**src/rtl/dtpmod_pkg.sv**
```systemverilog
// Shared definitions for the DT PMOD dual-digit 7-segment display slice.
//   SEG_BLANK   : all segments off (segments are active low)
//   DIGIT_LEFT  : value of pmod[7] that selects the left / high-nibble digit
//   state_t     : arbiter FSM states
//   hex7_decode : nibble -> active-low segment pattern, bit 6..0
package dtpmod_pkg;

    localparam logic [6:0] SEG_BLANK  = 7'h7F;
    localparam logic       DIGIT_LEFT = 1'b1;

    typedef enum logic [1:0] {
        ST_IDLE = 2'd0,
        ST_SHOW = 2'd1,
        ST_GAP  = 2'd2
    } state_t;

    function automatic logic [6:0] hex7_decode(input logic [3:0] nib);
        logic [6:0] seg;
        case (nib)
            4'h0:    seg = 7'h02;
            4'h1:    seg = 7'h2F;
            4'h2:    seg = 7'h41;
            4'h3:    seg = 7'h05;
            4'h4:    seg = 7'h2C;
            4'h5:    seg = 7'h14;
            4'h6:    seg = 7'h10;
            4'h7:    seg = 7'h0F;
            4'h8:    seg = 7'h00;
            4'h9:    seg = 7'h0C;
            4'hA:    seg = 7'h08;
            4'hB:    seg = 7'h30;
            4'hC:    seg = 7'h71;
            4'hD:    seg = 7'h21;
            4'hE:    seg = 7'h50;
            4'hF:    seg = 7'h58;
            default: seg = SEG_BLANK;
        endcase
        return seg;
    endfunction

endpackage

```
**src/rtl/dtpmod_digit_driver.sv**
```systemverilog
// Digit multiplexer for the dual-digit DT PMOD display.
//   clk50    in  1  system clock
//   reset    in  1  asynchronous, active-high reset
//   blank    in  1  1 = force all segments off
//   byte_val in  8  byte to show, high nibble on the left digit
//   pmod     out 8  [7] digit select, [6:0] active-low segments (registered)
// A free-running refresh counter's MSB picks the digit. Digit select and
// segments leave the same register, so they always change together.
module dtpmod_digit_driver
    import dtpmod_pkg::*;
#(
    parameter int REFRESH_BITS = 9
) (
    input  logic       clk50,
    input  logic       reset,
    input  logic       blank,
    input  logic [7:0] byte_val,
    output logic [7:0] pmod
);

    localparam logic [REFRESH_BITS-1:0] REFRESH_ONE = REFRESH_BITS'(1'b1);

    logic [REFRESH_BITS-1:0] refresh_ctr_r;
    logic                    left_sel_s;
    logic [3:0]              nibble_s;
    logic [6:0]              seg_s;
    logic [7:0]              pmod_r;

    // Free-running refresh counter, wraps naturally at 2^REFRESH_BITS.
    always_ff @(posedge clk50 or posedge reset) begin
        if (reset) begin
            refresh_ctr_r <= '0;
        end else begin
            refresh_ctr_r <= refresh_ctr_r + REFRESH_ONE;
        end
    end

    // Nibble select and segment decode for the currently selected digit.
    always_comb begin
        left_sel_s = refresh_ctr_r[REFRESH_BITS-1];
        nibble_s   = (left_sel_s == DIGIT_LEFT) ? byte_val[7:4] : byte_val[3:0];
        if (blank) begin
            seg_s = SEG_BLANK;
        end else begin
            seg_s = hex7_decode(nibble_s);
        end
    end

    // Output register: digit select and segments captured on one edge.
    always_ff @(posedge clk50 or posedge reset) begin
        if (reset) begin
            pmod_r <= 8'h7F;
        end else begin
            pmod_r <= {left_sel_s, seg_s};
        end
    end

    assign pmod = pmod_r;

endmodule

```
**src/rtl/dtpmod_display_arbiter.sv**
```systemverilog
// Round-robin arbiter sharing one DT PMOD dual-digit display among NREQ
// byte sources. A granted byte is shown for HOLD_CYCLES, followed by a
// blank gap of GAP_CYCLES (skipped when 0).
//   clk50   in  1       system clock, 50 MHz
//   reset   in  1       asynchronous, active-high reset
//   req     in  NREQ    request per source, held until its ack
//   data    in  8*NREQ  byte of source i at data[8*i+7:8*i], sampled at grant
//   ack     out NREQ    one-cycle pulse during the last display cycle of a slot
//   busy    out 1       high while showing or in the gap
//   cur_src out 3       source being shown (valid while busy)
//   pmod    out 8       [7] digit select (1 = left), [6:0] active-low segments
module dtpmod_display_arbiter
    import dtpmod_pkg::*;
#(
    parameter int NREQ         = 4,
    parameter int HOLD_CYCLES  = 50_000_000,
    parameter int GAP_CYCLES   = 2_500_000,
    parameter int REFRESH_BITS = 9,
    parameter int PERSIST      = 0
) (
    input  logic              clk50,
    input  logic              reset,
    input  logic [NREQ-1:0]   req,
    input  logic [8*NREQ-1:0] data,
    output logic [NREQ-1:0]   ack,
    output logic              busy,
    output logic [2:0]        cur_src,
    output logic [7:0]        pmod
);

    localparam int HOLD_W = (HOLD_CYCLES > 1) ? $clog2(HOLD_CYCLES) : 1;
    localparam int GAP_W  = (GAP_CYCLES > 1) ? $clog2(GAP_CYCLES) : 1;
    localparam logic [HOLD_W-1:0] HOLD_LAST = HOLD_W'(HOLD_CYCLES - 1);
    localparam logic [GAP_W-1:0]  GAP_LAST  = GAP_W'((GAP_CYCLES > 0) ? GAP_CYCLES - 1 : 0);
    localparam logic [HOLD_W-1:0] HOLD_ONE  = HOLD_W'(1'b1);
    localparam logic [GAP_W-1:0]  GAP_ONE   = GAP_W'(1'b1);
    localparam logic              HAS_GAP   = (GAP_CYCLES > 0);
    localparam logic              KEEP_LAST = (PERSIST != 0);
    localparam logic [NREQ-1:0]   ACK_LSB   = NREQ'(1'b1);
    localparam logic [2:0]        PTR_LAST  = 3'(NREQ - 1);

    state_t              state_r, state_nxt_s;
    logic [2:0]          ptr_r, ptr_nxt_s;
    logic [HOLD_W-1:0]   hold_ctr_r, hold_nxt_s;
    logic [GAP_W-1:0]    gap_ctr_r, gap_nxt_s;
    logic [2:0]          cur_src_r, src_nxt_s;
    logic [7:0]          shown_byte_r, byte_nxt_s;
    logic                shown_valid_r, shown_valid_nxt_s;
    logic [NREQ-1:0]     ack_r, ack_nxt_s;
    logic                busy_r;

    logic [2*NREQ-1:0]   req_dbl_s;
    logic [NREQ-1:0]     req_rot_s;
    logic [3:0]          offs_s;
    logic [3:0]          sum_s;
    logic                grant_found_s;
    logic [2:0]          grant_idx_s;
    logic [8*NREQ-1:0]   data_shift_s;
    logic [7:0]          grant_byte_s;
    logic                blank_s;

    // Round-robin pick: rotate req so the pointer lands on bit 0, then take
    // the lowest set bit and rotate the offset back to a source index.
    always_comb begin
        req_dbl_s     = {req, req} >> ptr_r;
        req_rot_s     = req_dbl_s[NREQ-1:0];
        grant_found_s = |req_rot_s;
        offs_s        = 4'd0;
        for (int k = NREQ - 1; k >= 0; k--) begin
            offs_s = req_rot_s[k] ? 4'(k) : offs_s;
        end
        sum_s        = {1'b0, ptr_r} + offs_s;
        grant_idx_s  = (sum_s >= 4'(NREQ)) ? 3'(sum_s - 4'(NREQ)) : sum_s[2:0];
        data_shift_s = data >> {grant_idx_s, 3'b000};
        grant_byte_s = data_shift_s[7:0];
    end

    // FSM next state, counters, grant capture and registered-output values.
    always_comb begin
        state_nxt_s       = state_r;
        ptr_nxt_s         = ptr_r;
        hold_nxt_s        = hold_ctr_r;
        gap_nxt_s         = gap_ctr_r;
        src_nxt_s         = cur_src_r;
        byte_nxt_s        = shown_byte_r;
        shown_valid_nxt_s = shown_valid_r;
        case (state_r)
            ST_IDLE: begin
                if (grant_found_s) begin
                    state_nxt_s       = ST_SHOW;
                    src_nxt_s         = grant_idx_s;
                    byte_nxt_s        = grant_byte_s;
                    ptr_nxt_s         = (grant_idx_s == PTR_LAST) ? 3'd0 : grant_idx_s + 3'd1;
                    hold_nxt_s        = '0;
                    shown_valid_nxt_s = 1'b1;
                end else begin
                    state_nxt_s = ST_IDLE;
                end
            end
            ST_SHOW: begin
                if (hold_ctr_r == HOLD_LAST) begin
                    if (HAS_GAP) begin
                        state_nxt_s = ST_GAP;
                        gap_nxt_s   = '0;
                    end else begin
                        state_nxt_s = ST_IDLE;
                    end
                end else begin
                    hold_nxt_s = hold_ctr_r + HOLD_ONE;
                end
            end
            ST_GAP: begin
                if (gap_ctr_r == GAP_LAST) begin
                    state_nxt_s = ST_IDLE;
                end else begin
                    gap_nxt_s = gap_ctr_r + GAP_ONE;
                end
            end
            default: begin
                state_nxt_s = ST_IDLE;
            end
        endcase
        // Ack is registered, so it is raised one edge early: it is high
        // exactly during the final SHOW cycle of the slot.
        ack_nxt_s = ((state_nxt_s == ST_SHOW) && (hold_nxt_s == HOLD_LAST))
                    ? (ACK_LSB << src_nxt_s) : '0;
    end

    // State, pointer, counters and registered outputs.
    always_ff @(posedge clk50 or posedge reset) begin
        if (reset) begin
            state_r       <= ST_IDLE;
            ptr_r         <= 3'd0;
            hold_ctr_r    <= '0;
            gap_ctr_r     <= '0;
            cur_src_r     <= 3'd0;
            shown_byte_r  <= 8'h00;
            shown_valid_r <= 1'b0;
            ack_r         <= '0;
            busy_r        <= 1'b0;
        end else begin
            state_r       <= state_nxt_s;
            ptr_r         <= ptr_nxt_s;
            hold_ctr_r    <= hold_nxt_s;
            gap_ctr_r     <= gap_nxt_s;
            cur_src_r     <= src_nxt_s;
            shown_byte_r  <= byte_nxt_s;
            shown_valid_r <= shown_valid_nxt_s;
            ack_r         <= ack_nxt_s;
            busy_r        <= (state_nxt_s != ST_IDLE);
        end
    end

    // Display enable: always in SHOW; in IDLE only when persisting a byte
    // that was actually shown since reset.
    always_comb begin
        if (state_r == ST_SHOW) begin
            blank_s = 1'b0;
        end else if ((state_r == ST_IDLE) && KEEP_LAST && shown_valid_r) begin
            blank_s = 1'b0;
        end else begin
            blank_s = 1'b1;
        end
    end

    dtpmod_digit_driver #(
        .REFRESH_BITS(REFRESH_BITS)
    ) u_digit_driver (
        .clk50    (clk50),
        .reset    (reset),
        .blank    (blank_s),
        .byte_val (shown_byte_r),
        .pmod     (pmod)
    );

    assign ack     = ack_r;
    assign busy    = busy_r;
    assign cur_src = cur_src_r;

endmodule

```
**config.mk**
```make
export PLATFORM = ihp-sg13g2
export DESIGN_NAME = dtpmod_display_arbiter
export DESIGN_NICKNAME = d
export VERILOG_FILES = /design/src/rtl/dtpmod_pkg.sv /design/src/rtl/dtpmod_digit_driver.sv /design/src/rtl/dtpmod_display_arbiter.sv
export SDC_FILE = /design/constraint.sdc
export NUM_CORES = 1
export LEC_CHECK = 0
export ABC_AREA = 1
export BUFFER_PORTS_ARGS = -buffer_cell sg13g2_buf_4
export CAP_MARGIN = 20
export CORE_ASPECT_RATIO = 0.8
export CORE_MARGIN = 20
export CORE_UTILIZATION = 60
export CTS_BUF_LIST = sg13g2_buf_2 sg13g2_buf_4 sg13g2_buf_8
export CTS_CLUSTER_SIZE = 8
export DETAILED_ROUTE_END_ITERATION = 8
export PLACE_DENSITY = 0.84
export REMOVE_ABC_BUFFERS = 1
export SLEW_MARGIN = 40
export SYNTH_ARGS = -nofsm -noshare
export SYNTH_HDL_FRONTEND = slang
export SYNTH_SLANG_ARGS = --single-unit
```
**constraint.sdc**
```tcl
create_clock -name clk50 -period 3.2 [get_ports clk50]
set_input_delay 0.8 -clock clk50 [delete_from_list [all_inputs] [get_ports clk50]]
set_output_delay 0.8 -clock clk50 [all_outputs]
set_load 0.05 [all_outputs]
```
* Word-level counts from Yosys, hierarchy flattened
Memories as Yosys holds them, arrays and structs flattened.
Cells that the tools add are included.
** Word-level totals
- Memory bits (read-only) :: 112
- Register bits after elaboration :: 86
- Latch bits :: 0
- Bits of input ports :: 38
- Memory bits (writable) :: 0
- Word-level logic and storage cells :: 58
- Memories :: 1
** Operators by class
- Equality and inequality tests :: 9
- Bitwise gates (word level) :: 0
- Mux-type cells :: 21
- Add/sub/neg operators :: 6
- Multiply operators :: 0
- Div/mod/pow operators :: 0
- Shift-type cells :: 3
- Reductions and logical operators :: 7
- Magnitude comparators :: 1
** Memories
- (name not given) :: depth 16, width 7, rd ports 1, clocked after Yosys merged registers in 0, wr ports 0, RTL line dtpmod_pkg.sv:19 : case (nib)
** Operators with widths (count)
- $eq 26x26->1 const B :: 2
- $mux 26 :: 2
- $pmux 26 s2 :: 1
- $mux 22 :: 2
- $pmux 22 s2 :: 1
- $shr 32x6->8 :: 1
- $add 26x1->26 const B :: 1
- $add 22x1->22 const B :: 1
- $eq 22x22->1 const B :: 1
- $mux 2 :: 6
- $mux 3 :: 4
- $add 9x1->9 const B :: 1
- $mux 4 :: 2
- $shr 8x3->4 :: 1
- $mux 7 :: 1
- $pmux 2 s3 :: 1
- $add 3x2->4 :: 1
- $eq 2x1->1 const B :: 2
- $ge 4x3->1 const B :: 1
- $ne 2x2->1 const B :: 2
- $reduce_bool 2->1 :: 2
- $reduce_or 4->1 :: 1
- $shl 1x3->4 const A :: 1
- $add 3x1->3 const B :: 1
- other kinds (8) :: 8

* Longest topological paths before layout
Gate-level depths: netlist of the first run.
- Word-level depth :: 12
- Depth in mapped cells :: 19
- Gate-level depth less buffers :: 17

* Cells and area by module
Synthesis of the first run repeated with hierarchy kept, for this count alone.
** Second synthesis, totals
- Cells, all modules :: 643
- Area, all modules :: 8879.6 um2
** Modules (own cells, without submodules)
- dtpmod_display_arbiter :: instances 1, area an instance 7308.4 um2, cells an instance 541
- dtpmod_digit_driver :: instances 1, area an instance 1571.3 um2, cells an instance 102

* Worst setup path after synthesis of the first run
OpenSTA, ideal clock, no wires.
- Path type :: input port to flip-flop
- Start :: input port req[3]
- End :: register ack_r[0] (netlist: ack[0])
- Buffers on the path :: 2
- Cell stages on the path :: 16
- Arrival time :: 1.977 ns
- Slack :: 1.090 ns
- Data required time :: 3.066 ns
- Path through :: nand2_1 -> nand3_1 -> nand2_1 -> nand2_1 -> inv_1 -> nand2_1 -> nand3_1 -> buf_2 -> buf_2 -> nand2_1 -> nor2b_2 -> nor3_2 -> nand3_1 -> nor2_1 -> nand3_1 -> nor3_1
** Between the ends
- Cells in the longest elaborated chain, start to end :: 12
- Elaborated cells between the ends (all ways) :: 21
- Those cells by class :: 2 x add/sub; 1 x order compare; 2 x eq/ne; 2 x shift; 12 x mux; 2 x reduce/logical
** Ends and longest elaborated chain
- from (decl) :: RTL line dtpmod_display_arbiter.sv:23 : input logic [NREQ-1:0] req,
- $shr 8x3->4 (*) :: RTL line dtpmod_display_arbiter.sv:65 : req_dbl_s = {req, req} >> ptr_r;
- $mux 2 (4 in series) :: RTL line dtpmod_display_arbiter.sv:70 : offs_s = req_rot_s[k] ? 4'(k) : offs_s;
- $add 3x2->4 :: RTL line dtpmod_display_arbiter.sv:72 : sum_s = {1'b0, ptr_r} + offs_s;
- $ge 4x3->1 / $sub 3x3->3 (equally long branches) :: RTL line dtpmod_display_arbiter.sv:73 : grant_idx_s = (sum_s >= 4'(NREQ)) ? 3'(sum_s - 4'(NREQ)) : sum_s[2:0];
- $mux 3 :: RTL line dtpmod_display_arbiter.sv:73
- $mux 3 :: RTL line dtpmod_display_arbiter.sv:89 : if (grant_found_s) begin
- $mux 3 :: RTL line dtpmod_display_arbiter.sv:87 : case (state_r)
- $shl 1x3->4 :: RTL line dtpmod_display_arbiter.sv:126 : ? (ACK_LSB << src_nxt_s) : '0;
- $mux 4 (*) :: RTL line dtpmod_display_arbiter.sv:126
- net ack_nxt_s[0] :: RTL line dtpmod_display_arbiter.sv:49 : logic [NREQ-1:0] ack_r, ack_nxt_s;
- to (signal assigned) :: RTL line dtpmod_display_arbiter.sv:149 : ack_r <= ack_nxt_s;
- to (decl) :: RTL line dtpmod_display_arbiter.sv:49
The timed path passes the listed nets; every way through them passes the cells marked *.
A chain may end at the register's enable or synchronous reset.

* Worst setup path after layout of the first run
- Start :: register hold_ctr_r[0]
- End :: register gap_ctr_r[16]
** Between the ends
- Cells in the longest elaborated chain, start to end :: 3
** Ends and longest elaborated chain
- from (decl) :: RTL line dtpmod_display_arbiter.sv:44 : logic [HOLD_W-1:0] hold_ctr_r, hold_nxt_s;
- from (signal assigned) :: RTL line dtpmod_display_arbiter.sv:144 : hold_ctr_r <= hold_nxt_s;
- $eq 26x26->1 :: RTL line dtpmod_display_arbiter.sv:101 : if (hold_ctr_r == HOLD_LAST) begin
- $ne 2x2->1 (no line)
- $reduce_and 3->1 (no line)
- to (signal assigned) :: RTL line dtpmod_display_arbiter.sv:145 : gap_ctr_r <= gap_nxt_s;
- to (decl) :: RTL line dtpmod_display_arbiter.sv:45 : logic [GAP_W-1:0] gap_ctr_r, gap_nxt_s;
Every way passes these cells.

==> flow_summary.rst, run 1 <==
.. list-table::
   :header-rows: 1

   * - Metric
     - Value
   * - Number of design-rule violations left by the first detailed-router iteration
     - 210
   * - Total detailed-routing wirelength
     - 15.2 mm
   * - Final hold slack
     - 0.273 ns
   * - Number of cells produced by synthesis
     - 582
   * - CP max stage delay
     - 0.41 ns
   * - Setup repair after global routing missed its margin
     - no
   * - Area added between synthesis and finish
     - 15.3%
   * - DR DRC count
     - 0
   * - Final Cycle Share
     - 78.1%
   * - Placed Instance Area
     - 9130 um^2
   * - Predominant post-synthesis flop cell
     - sg13g2_dfrbpq_1
   * - Worst-Skew Late Latency
     - 0.34 ns
   * - Setup violators final
     - 0
   * - Data arrival time of the critical path
     - 2.72 ns
   * - Count of vias placed by the detailed router
     - 4,123
   * - Ratio of cells with drive above 1 in the final layout
     - 13.4%
   * - Leading cell types by total area after synthesis
     - sg13g2_dfrbpq_1 (50%), sg13g2_nand2_1 (7.1%), sg13g2_nor2_1 (6.7%), sg13g2_inv_1 (5.4%), sg13g2_nand3_1 (4.8%)
   * - Pwr Density
     - 340 nW/um^2
   * - Sequential area share after synthesis
     - 50.1%
   * - Launch point of the worst reg-to-reg path
     - hold_ctr_r[0]
   * - CP Data Required Time
     - 3.42 ns
   * - Netlist Area Pre-Place
     - 8310 um^2
   * - PostCTS Resize Cnt
     - 0
   * - Chip width
     - 172 um
   * - Half-perimeter wire length after detailed placement
     - 11.9 mm
   * - Total of flip-flops plus latches after synthesis
     - 85
   * - Dominant cell type by count on the critical path
     - sg13g2_nand2_1
   * - Number of max-fanout violations in the final report
     - 1
   * - Start point of the critical path
     - hold_ctr_r[0]
   * - Class of the worst hold path
     - reg -> reg
   * - Worst min-delay path startpoint
     - u_digit_driver.refresh_ctr_r[1]
   * - Ranking of synthesized cells by instance count
     - sg13g2_dfrbpq_1 (85), sg13g2_inv_1 (82), sg13g2_nand2_1 (81)
   * - Outcome
     - complete, but fails checks
   * - Post-detailed-route wirelength per cell
     - 22.6 um
   * - Number of different library cells in the post-synthesis netlist
     - 29
   * - Die area
     - 24,900 um^2
   * - Crit path max-delay cell type
     - sg13g2_nand4_1
   * - Via count of the first global-routing pass
     - 4,147
   * - Number of clock sinks
     - 85
   * - Global-route wire length before repair
     - 24.6 mm
   * - CTS Hold Bufs
     - 0
   * - Number of buffers inserted during clock tree synthesis
     - 17
   * - Largest buffer count on any clock path
     - 2
   * - H-tree depth reported by CTS
     - 4
   * - Number of warnings printed during yosys synthesis
     - 1
   * - Final number of hold-violating endpoints
     - 0
   * - # Taps
     - 0
   * - Die height
     - 145 um
   * - Maximum resistive drop on vdd
     - 6840 uV
   * - Sum of overflow across all layers after global routing
     - 0
   * - Leakage component of the power
     - 296 nW
   * - Cell Chain, Critical Path
     - nand2_2, nor3_2, nand4_1, nor3_2, a21oi_2, inv_2, nand2_1, nor2_2, nand2_1, nor2_1, nand2_1, nor2_1, nand2_1, nor2b_1
   * - Maximum clock skew at final layout
     - 0.00488 ns
   * - Weighted congestion at the end of routability-driven global placement
     - 0.455
   * - Max-slew violation count
     - 0
   * - Critical Path Source Type
     - flop
   * - Violations in the final reports
     - max-fanout violations
   * - Initial Utilization
     - 62.1%
   * - Pin count of the biggest net entering global routing
     - 17
   * - Overall fraction of global-route tracks in use
     - 8.44%
   * - DR vias/cell
     - 6.14
   * - Cell type with the highest aggregate area in the netlist
     - sg13g2_dfrbpq_1
   * - Type of element capturing the critical path
     - flop
   * - Buffers plus inverters on the worst setup path
     - 1
   * - Number of antenna violations at the first check in global routing
     - 0
   * - Tightest slew margin relative to the limit
     - 82.8%
   * - Antenna diode instance count
     - 0
   * - Buffers on Ports
     - 53
   * - Max-cap violations
     - 0
   * - Highest clock rate
     - 400 MHz
   * - Antenna Violating Nets Remaining
     - 0
   * - Biggest fanout along the worst timing path
     - 8
   * - Final design instance area without fill
     - 9580 um^2
   * - Count of boundary I/O pins
     - 54
   * - Initial DRT Pass Iterations
     - 4
   * - Setup TNS
     - 0 ns
   * - Total power draw
     - 3.26 mW
   * - Worst-Margin Slew
     - 0.431 ns
   * - Clock root buffer master
     - sg13g2_buf_4
   * - Num rows
     - 27
   * - Final layout net count
     - 701
   * - Yosys top cell area share
     - 50.1%
   * - Final Critical Period
     - 2.50 ns
   * - Setup repair bufs after CTS
     - 0
   * - TritonCTS clock tree
     - built
   * - Average cell area after synthesis
     - 14.3 um^2
   * - Worst path top cell family by delay
     - simple AND/OR/NAND/NOR gates
   * - Core Box Area
     - 13,400 um^2
   * - Clock-pin transition on the worst setup and hold timing paths
     - 0.04 ns
   * - Crit path kind
     - reg -> reg
   * - Leading cell type by number of instances after synthesis
     - sg13g2_dfrbpq_1
final timing paths:
check / slack (ns) / cells after the start / end
max: 0.70 / 14 / gap_ctr_r[16]
min: 0.27 / 1 / u_digit_driver.refresh_ctr_r[1]
max reg2reg: 0.70 / 14 / gap_ctr_r[16]
min reg2reg: 0.27 / 1 / u_digit_driver.refresh_ctr_r[1]
max in group asynchronous: 1.70 / 5 / u_digit_driver.pmod[7]
min in group asynchronous: 0.76 / 2 / gap_ctr_r[7]
cell families after synthesis:
group           synth area share [%]
flops                           50.1
simple gates                    31.5
buf+inv                         7.23
compound gates                  9.23
xor+xnor                        1.92
flip-flops by register name, indices dropped and copies added, names as in the netlist:
signal / count
state_r: 2
busy: 1
cur_src: 3
shown_byte_r: 8
ack: 4
ptr_r: 2
u_digit_driver.pmod: 8
u_digit_driver.refresh_ctr_r: 9
hold_ctr_r: 26
gap_ctr_r: 22
placed cells by master (no fill, tap or decap), drive strengths merged, types with 3 or more instances in the layout:
cell type / n
a21oi: 23
dfrbpq: 85
buf: 96
xor2: 4
o21ai: 39
nor2b: 16
inv: 95
a221oi: 7
nand4: 13
nor2: 80
a21o: 6
nor3: 40
xnor2: 7
nand2b: 21
nand2: 86
nand3: 44
nor4: 3
final cells by class:
cell class	count	area, um^2
Clock inverter	11	59.9
Sequential cell	85	4160
Inverter	84	461
Multi-Input combinational cell	396	3550
Fill cell	607	3790
Clock buffer	17	392
Timing Repair Buffer	79	960
metrics by stage:
| step | setup WS [ns] | instances | util [%] |
|---|---|---|---|
| floorplan | 0.392 | 565 | - |
| global placement | 0.639 | 644 | 68.3 |
| detailed placement | 0.450 | 644 | 68.3 |
| CTS | 0.771 | 672 | 71.6 |
| global route | 0.475 | 672 | 71.6 |
| finish | 0.701 | 672 | 71.6 |
routing by layer:
layer / GRT usage (%) / part of all wire (%) / wire [um]
Metal4: 0.0539 / 4.2 / 631
Metal2: 20.7 / 50 / 7600
Metal3: 13.7 / 46 / 6920
Metal5: 0 / 0 / 0
worst reg2reg max path: cells and delay by family (launching register included):
family | cells | stage delay (ns)
and+or+nand+nor | 12 | 1.89
DFF | 1 | 0.20
AOI/OAI and AO/OA | 1 | 0.18
buffers and inverters | 1 | 0.11
report_power, final:
group          switching (mW)  total, mW  internal (mW)
logic                   0.560      0.870          0.310
clock network           0.281      0.669          0.387
registers              0.0655       1.72           1.66
total                   0.907       3.26           2.35
Note: power is estimated with default switching activity, not from simulation.
==> run 2: changes to the inputs <==
==> constraint.sdc (replaced) <==
create_clock -name clk50 -period 2.3 [get_ports clk50]
set_input_delay 0.575 -clock clk50 [delete_from_list [all_inputs] [get_ports clk50]]
set_output_delay 0.575 -clock clk50 [all_outputs]
set_load 0.05 [all_outputs]
==> run 2 against run 1 <==
Compared with the run above: the run still ends with max-fanout violations unresolved; flip-flop and latch count unchanged; global-route usage increased by 0.24 points; combinational power up 43%; critical path type unchanged.
==> flow_summary.rst, run 2 (synthesized netlist as in run 1, its figures left out) <==
.. list-table::
   :header-rows: 1

   * - Metric
     - Value
   * - Outcome
     - complete, but fails checks
   * - Violations in the final reports
     - max-fanout violations
   * - Die height
     - 145 um
   * - Total detailed-routing wirelength
     - 15.7 mm
   * - Total power draw
     - 4.56 mW
   * - Crit path kind
     - reg -> reg
   * - Clock root buffer master
     - sg13g2_buf_4
   * - Launch point of the worst reg-to-reg path
     - hold_ctr_r[0]
   * - Final hold slack
     - 0.270 ns
   * - Largest buffer count on any clock path
     - 2
   * - Buffers on Ports
     - 53
   * - Biggest fanout along the worst timing path
     - 5
   * - Buffers plus inverters on the worst setup path
     - 3
   * - Initial Utilization
     - 62.1%
   * - Clock-pin transition on the worst setup and hold timing paths
     - 0.03 ns
   * - Top library cells by usage in the layout, fill and taps aside
     - sg13g2_inv_1 (92), sg13g2_dfrbpq_1 (85), sg13g2_nand2_1 (81)
   * - Global-route wire length before repair
     - 25.4 mm
   * - Worst-Margin Slew
     - 0.295 ns
   * - Cell depth of the worst flop-to-flop path
     - 15
   * - Half-perimeter wire length after detailed placement
     - 12.2 mm
   * - Tightest slew margin relative to the limit
     - 88.2%
   * - Setup violators final
     - 0
   * - DR vias/cell
     - 6.09
   * - Maximum resistive drop on vdd
     - 6890 uV
   * - Pwr Density
     - 469 nW/um^2
   * - Setup repair after global routing missed its margin
     - yes
   * - Pre-CTS worst setup slack
     - -0.116 ns
   * - FF-to-FF End
     - ack[2]
   * - Class of the worst hold path
     - reg -> reg
   * - Highest clock rate
     - 458 MHz
   * - Number of antenna violations at the first check in global routing
     - 0
   * - Sum of overflow across all layers after global routing
     - 0
   * - Most common cell after layout, fill and taps aside
     - sg13g2_inv_1
   * - Final layout net count
     - 719
   * - Maximum clock skew at final layout
     - 0.00451 ns
   * - Final number of hold-violating endpoints
     - 0
   * - Core Box Area
     - 13,400 um^2
   * - Antenna Violating Nets Remaining
     - 0
   * - Number of flip-flops under the largest register name
     - 26
   * - Via count of the first global-routing pass
     - 4,190
   * - Crit path max-delay cell type
     - sg13g2_dfrbpq_1
   * - DR DRC count
     - 0
   * - Worst min-delay path startpoint
     - u_digit_driver.refresh_ctr_r[0]
   * - CTS Hold Bufs
     - 0
   * - Final core occ
     - 72.8%
   * - CP Data Required Time
     - 2.49 ns
   * - Max-cap violations
     - 0
   * - Antenna diode instance count
     - 0
   * - Minimum setup slack among reg-to-reg paths
     - 0.12 ns
   * - Worst path top cell family by delay
     - simple AND/OR/NAND/NOR gates
   * - Die area
     - 24,900 um^2
   * - TritonCTS clock tree
     - built
   * - Number of max-fanout violations in the final report
     - 1
   * - Setup TNS
     - 0 ns
   * - Critical Path Source Type
     - flop
   * - Min-Delay Endpoint
     - u_digit_driver.refresh_ctr_r[0]
   * - # Taps
     - 0
   * - Cell Chain, Critical Path
     - nand2_2, nor3_2, nand4_1, buf_2, buf_1, nor2_1, nand3_1, nor2_1, nand3_1, buf_1, a21oi_1, nand4_1, nor2_1, nand3_1, nor3_1
   * - Initial DRT Pass Iterations
     - 4
   * - Num rows
     - 27
   * - Leakage component of the power
     - 285 nW
   * - Weighted congestion at the end of routability-driven global placement
     - 0.457
   * - H-tree depth reported by CTS
     - 4
   * - Worst Hold Path Cells
     - 1
   * - Data arrival time of the critical path
     - 2.37 ns
   * - Register with the highest flop count
     - hold_ctr_r
   * - Number of clock sinks
     - 85
   * - Chip width
     - 172 um
   * - Max-slew violation count
     - 0
   * - Final Cycle Share
     - 95.0%
   * - Number of design-rule violations left by the first detailed-router iteration
     - 230
   * - Post-detailed-route wirelength per cell
     - 22.8 um
   * - Final worst-path setup slack
     - 0.116 ns
   * - CP max stage delay
     - 0.20 ns
   * - Count of vias placed by the detailed router
     - 4,205
   * - Ratio of cells with drive above 1 in the final layout
     - 13.6%
   * - Biggest regs
     - hold_ctr_r: 26 flops, gap_ctr_r: 22 flops, u_digit_driver.refresh_ctr_r: 9 flops
   * - Worst-Skew Late Latency
     - 0.33 ns
   * - Area added between synthesis and finish
     - 17.1%
   * - Number of buffers inserted during clock tree synthesis
     - 17
   * - Count of boundary I/O pins
     - 54
   * - Pin count of the biggest net entering global routing
     - 17
   * - Overall fraction of global-route tracks in use
     - 8.68%
   * - Type of element capturing the critical path
     - flop
   * - Final Critical Period
     - 2.18 ns
run 2: per-layer routing:
| layer | vias to the layer above | wire (um) | part of all wire, % | global-route usage [%] |
|---|---|---|---|---|
| Metal4 | 0 | 619 | 3.9 | 0.197 |
| Metal3 | 130 | 7120 | 45 | 13.9 |
| Metal1 | 2165 | - | - | - |
| Metal5 | - | 0 | 0 | 0 |
| Metal2 | 1910 | 8000 | 51 | 21.4 |
run 2: how the worst max path moves through the flow:
stage,start,to,slack [ns],cells past startpoint
6_report,hold_ctr_r[0],ack[2],0.12,15
5_1_grt,hold_ctr_r[1],ack[1],-0.04,15
4_1_cts,hold_ctr_r[0],ack[2],0.10,14
3_5_place_dp,req[3],ack[1],-0.12,17
3_3_place_gp,req[3],ack[2],0.12,17
2_1_floorplan,req[1],ack[0],-0.28,16
run 2: repair_timing:
action / 4_1_cts / 5_1_grt
endpoints found under the setup margin: 0 / 6
resized for setup: 0 / 2
setup buffers: 0 / 5
run 2: area by class of cell:
cell class / count / area (um^2)
inverters: 84 / 463
fillers: 607 / 3640
clock buffers: 17 / 392
multi-input cells: 396 / 3550
clock inverters: 11 / 59.9
flip-flops and latches: 85 / 4160
repair buffers: 97 / 1110
run 2: through the flow:
stage | cells | cell area (um^2)
after global placement | 657 | 9230
after detailed placement | 657 | 9230
after global routing | 690 | 9730
after floorplan | 565 | 8170
after CTS | 685 | 9680
final | 690 | 9730
run 2: where the power goes:
group / internal, mW / switching, mW
sequential: 2.30 / 0.0952
combinational: 0.447 / 0.795
clock: 0.539 / 0.384
==> run 3: changes to the inputs <==
--- a/config.mk
+++ b/config.mk
@@ -8,7 +8,6 @@
 export ABC_AREA = 1
 export BUFFER_PORTS_ARGS = -buffer_cell sg13g2_buf_4
 export CAP_MARGIN = 20
-export CORE_ASPECT_RATIO = 0.8
 export CORE_MARGIN = 20
 export CORE_UTILIZATION = 60
 export CTS_BUF_LIST = sg13g2_buf_2 sg13g2_buf_4 sg13g2_buf_8
==> run 3 against run 2 <==
Compared with the run above: non-clock buffer count decreased by 5; utilization increased by 0.37 points; critical path type unchanged; the flow still finishes with violations (max-fanout violations); hold slack improved by 0.0059 ns; largest cell class unchanged; via count decreased by 1.5%; combinational power about the same.
==> flow_summary.rst, run 3 (synthesized netlist as in run 1, its figures left out) <==
.. list-table::
   :header-rows: 1

   * - Metric
     - Value
   * - Outcome
     - complete, but fails checks
   * - Violations in the final reports
     - max-fanout violations
   * - Number of flip-flops under the largest register name
     - 26
   * - Type of element capturing the critical path
     - flop
   * - Final Critical Period
     - 2.16 ns
   * - Final layout net count
     - 714
   * - Total power draw
     - 4.55 mW
   * - Data arrival time of the critical path
     - 2.34 ns
   * - Class of the worst hold path
     - reg -> reg
   * - Start point of the critical path
     - hold_ctr_r[0]
   * - Highest clock rate
     - 463 MHz
   * - Launch point of the worst reg-to-reg path
     - hold_ctr_r[0]
   * - Wl on Metal2
     - 8.13 mm
   * - Critical path endpoint
     - ack[0]
   * - Combined area of the multi-input logic cells
     - 3550 um^2
   * - Num rows
     - 30
   * - Global Route Metal3 Usage
     - 12.4%
   * - Clock-pin transition on the worst setup and hold timing paths
     - 0.04 ns
   * - Placed Instance Area
     - 9200 um^2
   * - Metal2 global-route usage
     - 22.6%
   * - Via count of the first global-routing pass
     - 4,054
   * - Cell Chain, Critical Path
     - nand2_2, nor3_2, nand4_1, buf_4, nor3_2, nand2_2, nor3_2, nand2_2, o21ai_1, nand3_1, nor2_1, nand3_1, nor3_1
   * - Post-detailed-route wirelength per cell
     - 21.7 um
   * - Setup TNS
     - 0 ns
   * - Die area
     - 24,900 um^2
   * - Half-perimeter wire length after detailed placement
     - 11.8 mm
   * - Ratio of cells with drive above 1 in the final layout
     - 14.0%
   * - CP max stage delay
     - 0.24 ns
   * - Number of max-fanout violations in the final report
     - 1
   * - Crit path max-delay cell type
     - sg13g2_nor3_2
   * - Pin count of the biggest net entering global routing
     - 17
   * - Largest buffer count on any clock path
     - 2
   * - Count of boundary I/O pins
     - 54
   * - Final Cycle Share
     - 93.9%
   * - Minimum setup slack among reg-to-reg paths
     - 0.14 ns
   * - Critical Path Source Type
     - flop
   * - Initial Utilization
     - 62.6%
   * - Metal4 capacity usage during global routing
     - 0.0560%
   * - Final core occ
     - 73.1%
   * - Number of design-rule violations left by the first detailed-router iteration
     - 220
   * - Fill cell count
     - 609
   * - TritonCTS clock tree
     - built
   * - Most common cell after layout, fill and taps aside
     - sg13g2_inv_1
   * - Worst-Skew Late Latency
     - 0.33 ns
   * - Maximum resistive drop on vdd
     - 8160 uV
   * - Biggest fanout along the worst timing path
     - 7
   * - Overall fraction of global-route tracks in use
     - 8.46%
   * - Placed cell count
     - 653
   * - Total detailed-routing wirelength
     - 14.9 mm
   * - Max-slew violation count
     - 0
   * - Register with the highest flop count
     - hold_ctr_r
   * - Final design instance area without fill
     - 9710 um^2
   * - Core Box Area
     - 13,300 um^2
   * - DR DRC count
     - 0
   * - Pre-CTS worst setup slack
     - -0.0216 ns
   * - FF-to-FF End
     - ack[0]
   * - DR vias/cell
     - 6.04
   * - Cell depth of the worst flop-to-flop path
     - 13
   * - Biggest regs
     - hold_ctr_r: 26 flops, gap_ctr_r: 22 flops, u_digit_driver.refresh_ctr_r: 9 flops
   * - CP Data Required Time
     - 2.48 ns
   * - Layer carrying the most global-route usage
     - Metal2
   * - Number of buffers inserted during clock tree synthesis
     - 17
   * - Leakage component of the power
     - 282 nW
   * - # Taps
     - 0
   * - Crit path kind
     - reg -> reg
   * - Pwr Density
     - 468 nW/um^2
   * - Final Instance Count excl. Fillers
     - 685
   * - Reg area
     - 4170 um^2
   * - Initial DRT Pass Iterations
     - 4
   * - Area added between synthesis and finish
     - 16.9%
   * - Buffers on Ports
     - 53
   * - Maximum clock skew at final layout
     - 0.00368 ns
   * - Weighted congestion at the end of routability-driven global placement
     - 0.501
   * - H-tree depth reported by CTS
     - 4
   * - Final number of hold-violating endpoints
     - 0
   * - Die height
     - 158 um
   * - Antenna Violating Nets Remaining
     - 0
   * - Max-cap violations
     - 0
   * - Number of clock sinks
     - 85
   * - Count of vias placed by the detailed router
     - 4,140
   * - Chip width
     - 158 um
   * - Sum of overflow across all layers after global routing
     - 0
   * - Final hold slack
     - 0.276 ns
   * - Antenna diode instance count
     - 0
   * - Final worst-path setup slack
     - 0.141 ns
   * - Setup violators final
     - 0
   * - Clock root buffer master
     - sg13g2_buf_4
   * - Number of antenna violations at the first check in global routing
     - 0
   * - CTS Hold Bufs
     - 0
   * - Worst-Margin Slew
     - 0.266 ns
   * - Tightest slew margin relative to the limit
     - 89.4%
   * - Metal3 routed wirelength
     - 6.06 mm
   * - Global-route wire length before repair
     - 24.2 mm
   * - Top library cells by usage in the layout, fill and taps aside
     - sg13g2_inv_1 (92), sg13g2_dfrbpq_1 (84), sg13g2_nand2_1 (81)
   * - Routed Metal4 length
     - 674 um
==> run 3: how the worst min path moves through the flow <==
stage | startpoint | to | slack (ns) | depth (start not counted)
4_1_cts | u_digit_driver.refresh_ctr_r[0] | u_digit_driver.refresh_ctr_r[0] | 0.28 | 1
3_5_place_dp | u_digit_driver.refresh_ctr_r[1] | u_digit_driver.refresh_ctr_r[1] | 0.26 | 1
5_1_grt | u_digit_driver.refresh_ctr_r[7] | u_digit_driver.refresh_ctr_r[7] | 0.29 | 1
3_3_place_gp | u_digit_driver.refresh_ctr_r[0] | u_digit_driver.refresh_ctr_r[0] | 0.26 | 1
6_report | u_digit_driver.refresh_ctr_r[3] | u_digit_driver.refresh_ctr_r[3] | 0.28 | 1
2_1_floorplan | u_digit_driver.refresh_ctr_r[0] | u_digit_driver.refresh_ctr_r[0] | 0.25 | 1
==> run 3: area by class of cell <==
cell class | instances | share of cell area (%)
clock buffers | 17 | 4.04
clock inverters | 11 | 0.616
inverters | 84 | 4.76
multi-input cells | 396 | 36.5
flip-flops and latches | 85 | 42.9
repair buffers | 92 | 11.2
==> run 3: routing by layer <==
layer | part of all wire (%) | up-vias
Metal1 | - | 2158
Metal4 | 4.5 | 0
Metal3 | 41 | 138
Metal2 | 55 | 1844
Metal5 | 0 | -
==> run 3: power by group <==
part / switching (mW) / total (mW) / internal (mW)
sequential: 0.0907 / 2.40 / 2.30
clock: 0.380 / 0.919 / 0.538
combinational: 0.786 / 1.23 / 0.446
==> run 3: critical path, delay by kind of cell (launching register included) <==
kind | cells | cell delay, ns
DFF | 1 | 0.21
AOI/OAI and AO/OA | 1 | 0.17
and+or+nand+nor | 11 | 1.53
buffers and inverters | 1 | 0.11
==> run 3: repair_timing <==
action / in CTS / in global routing
setup buffers: 0 / 4
gates resized for setup: 0 / 2
setup endpoints to repair: 0 / 6
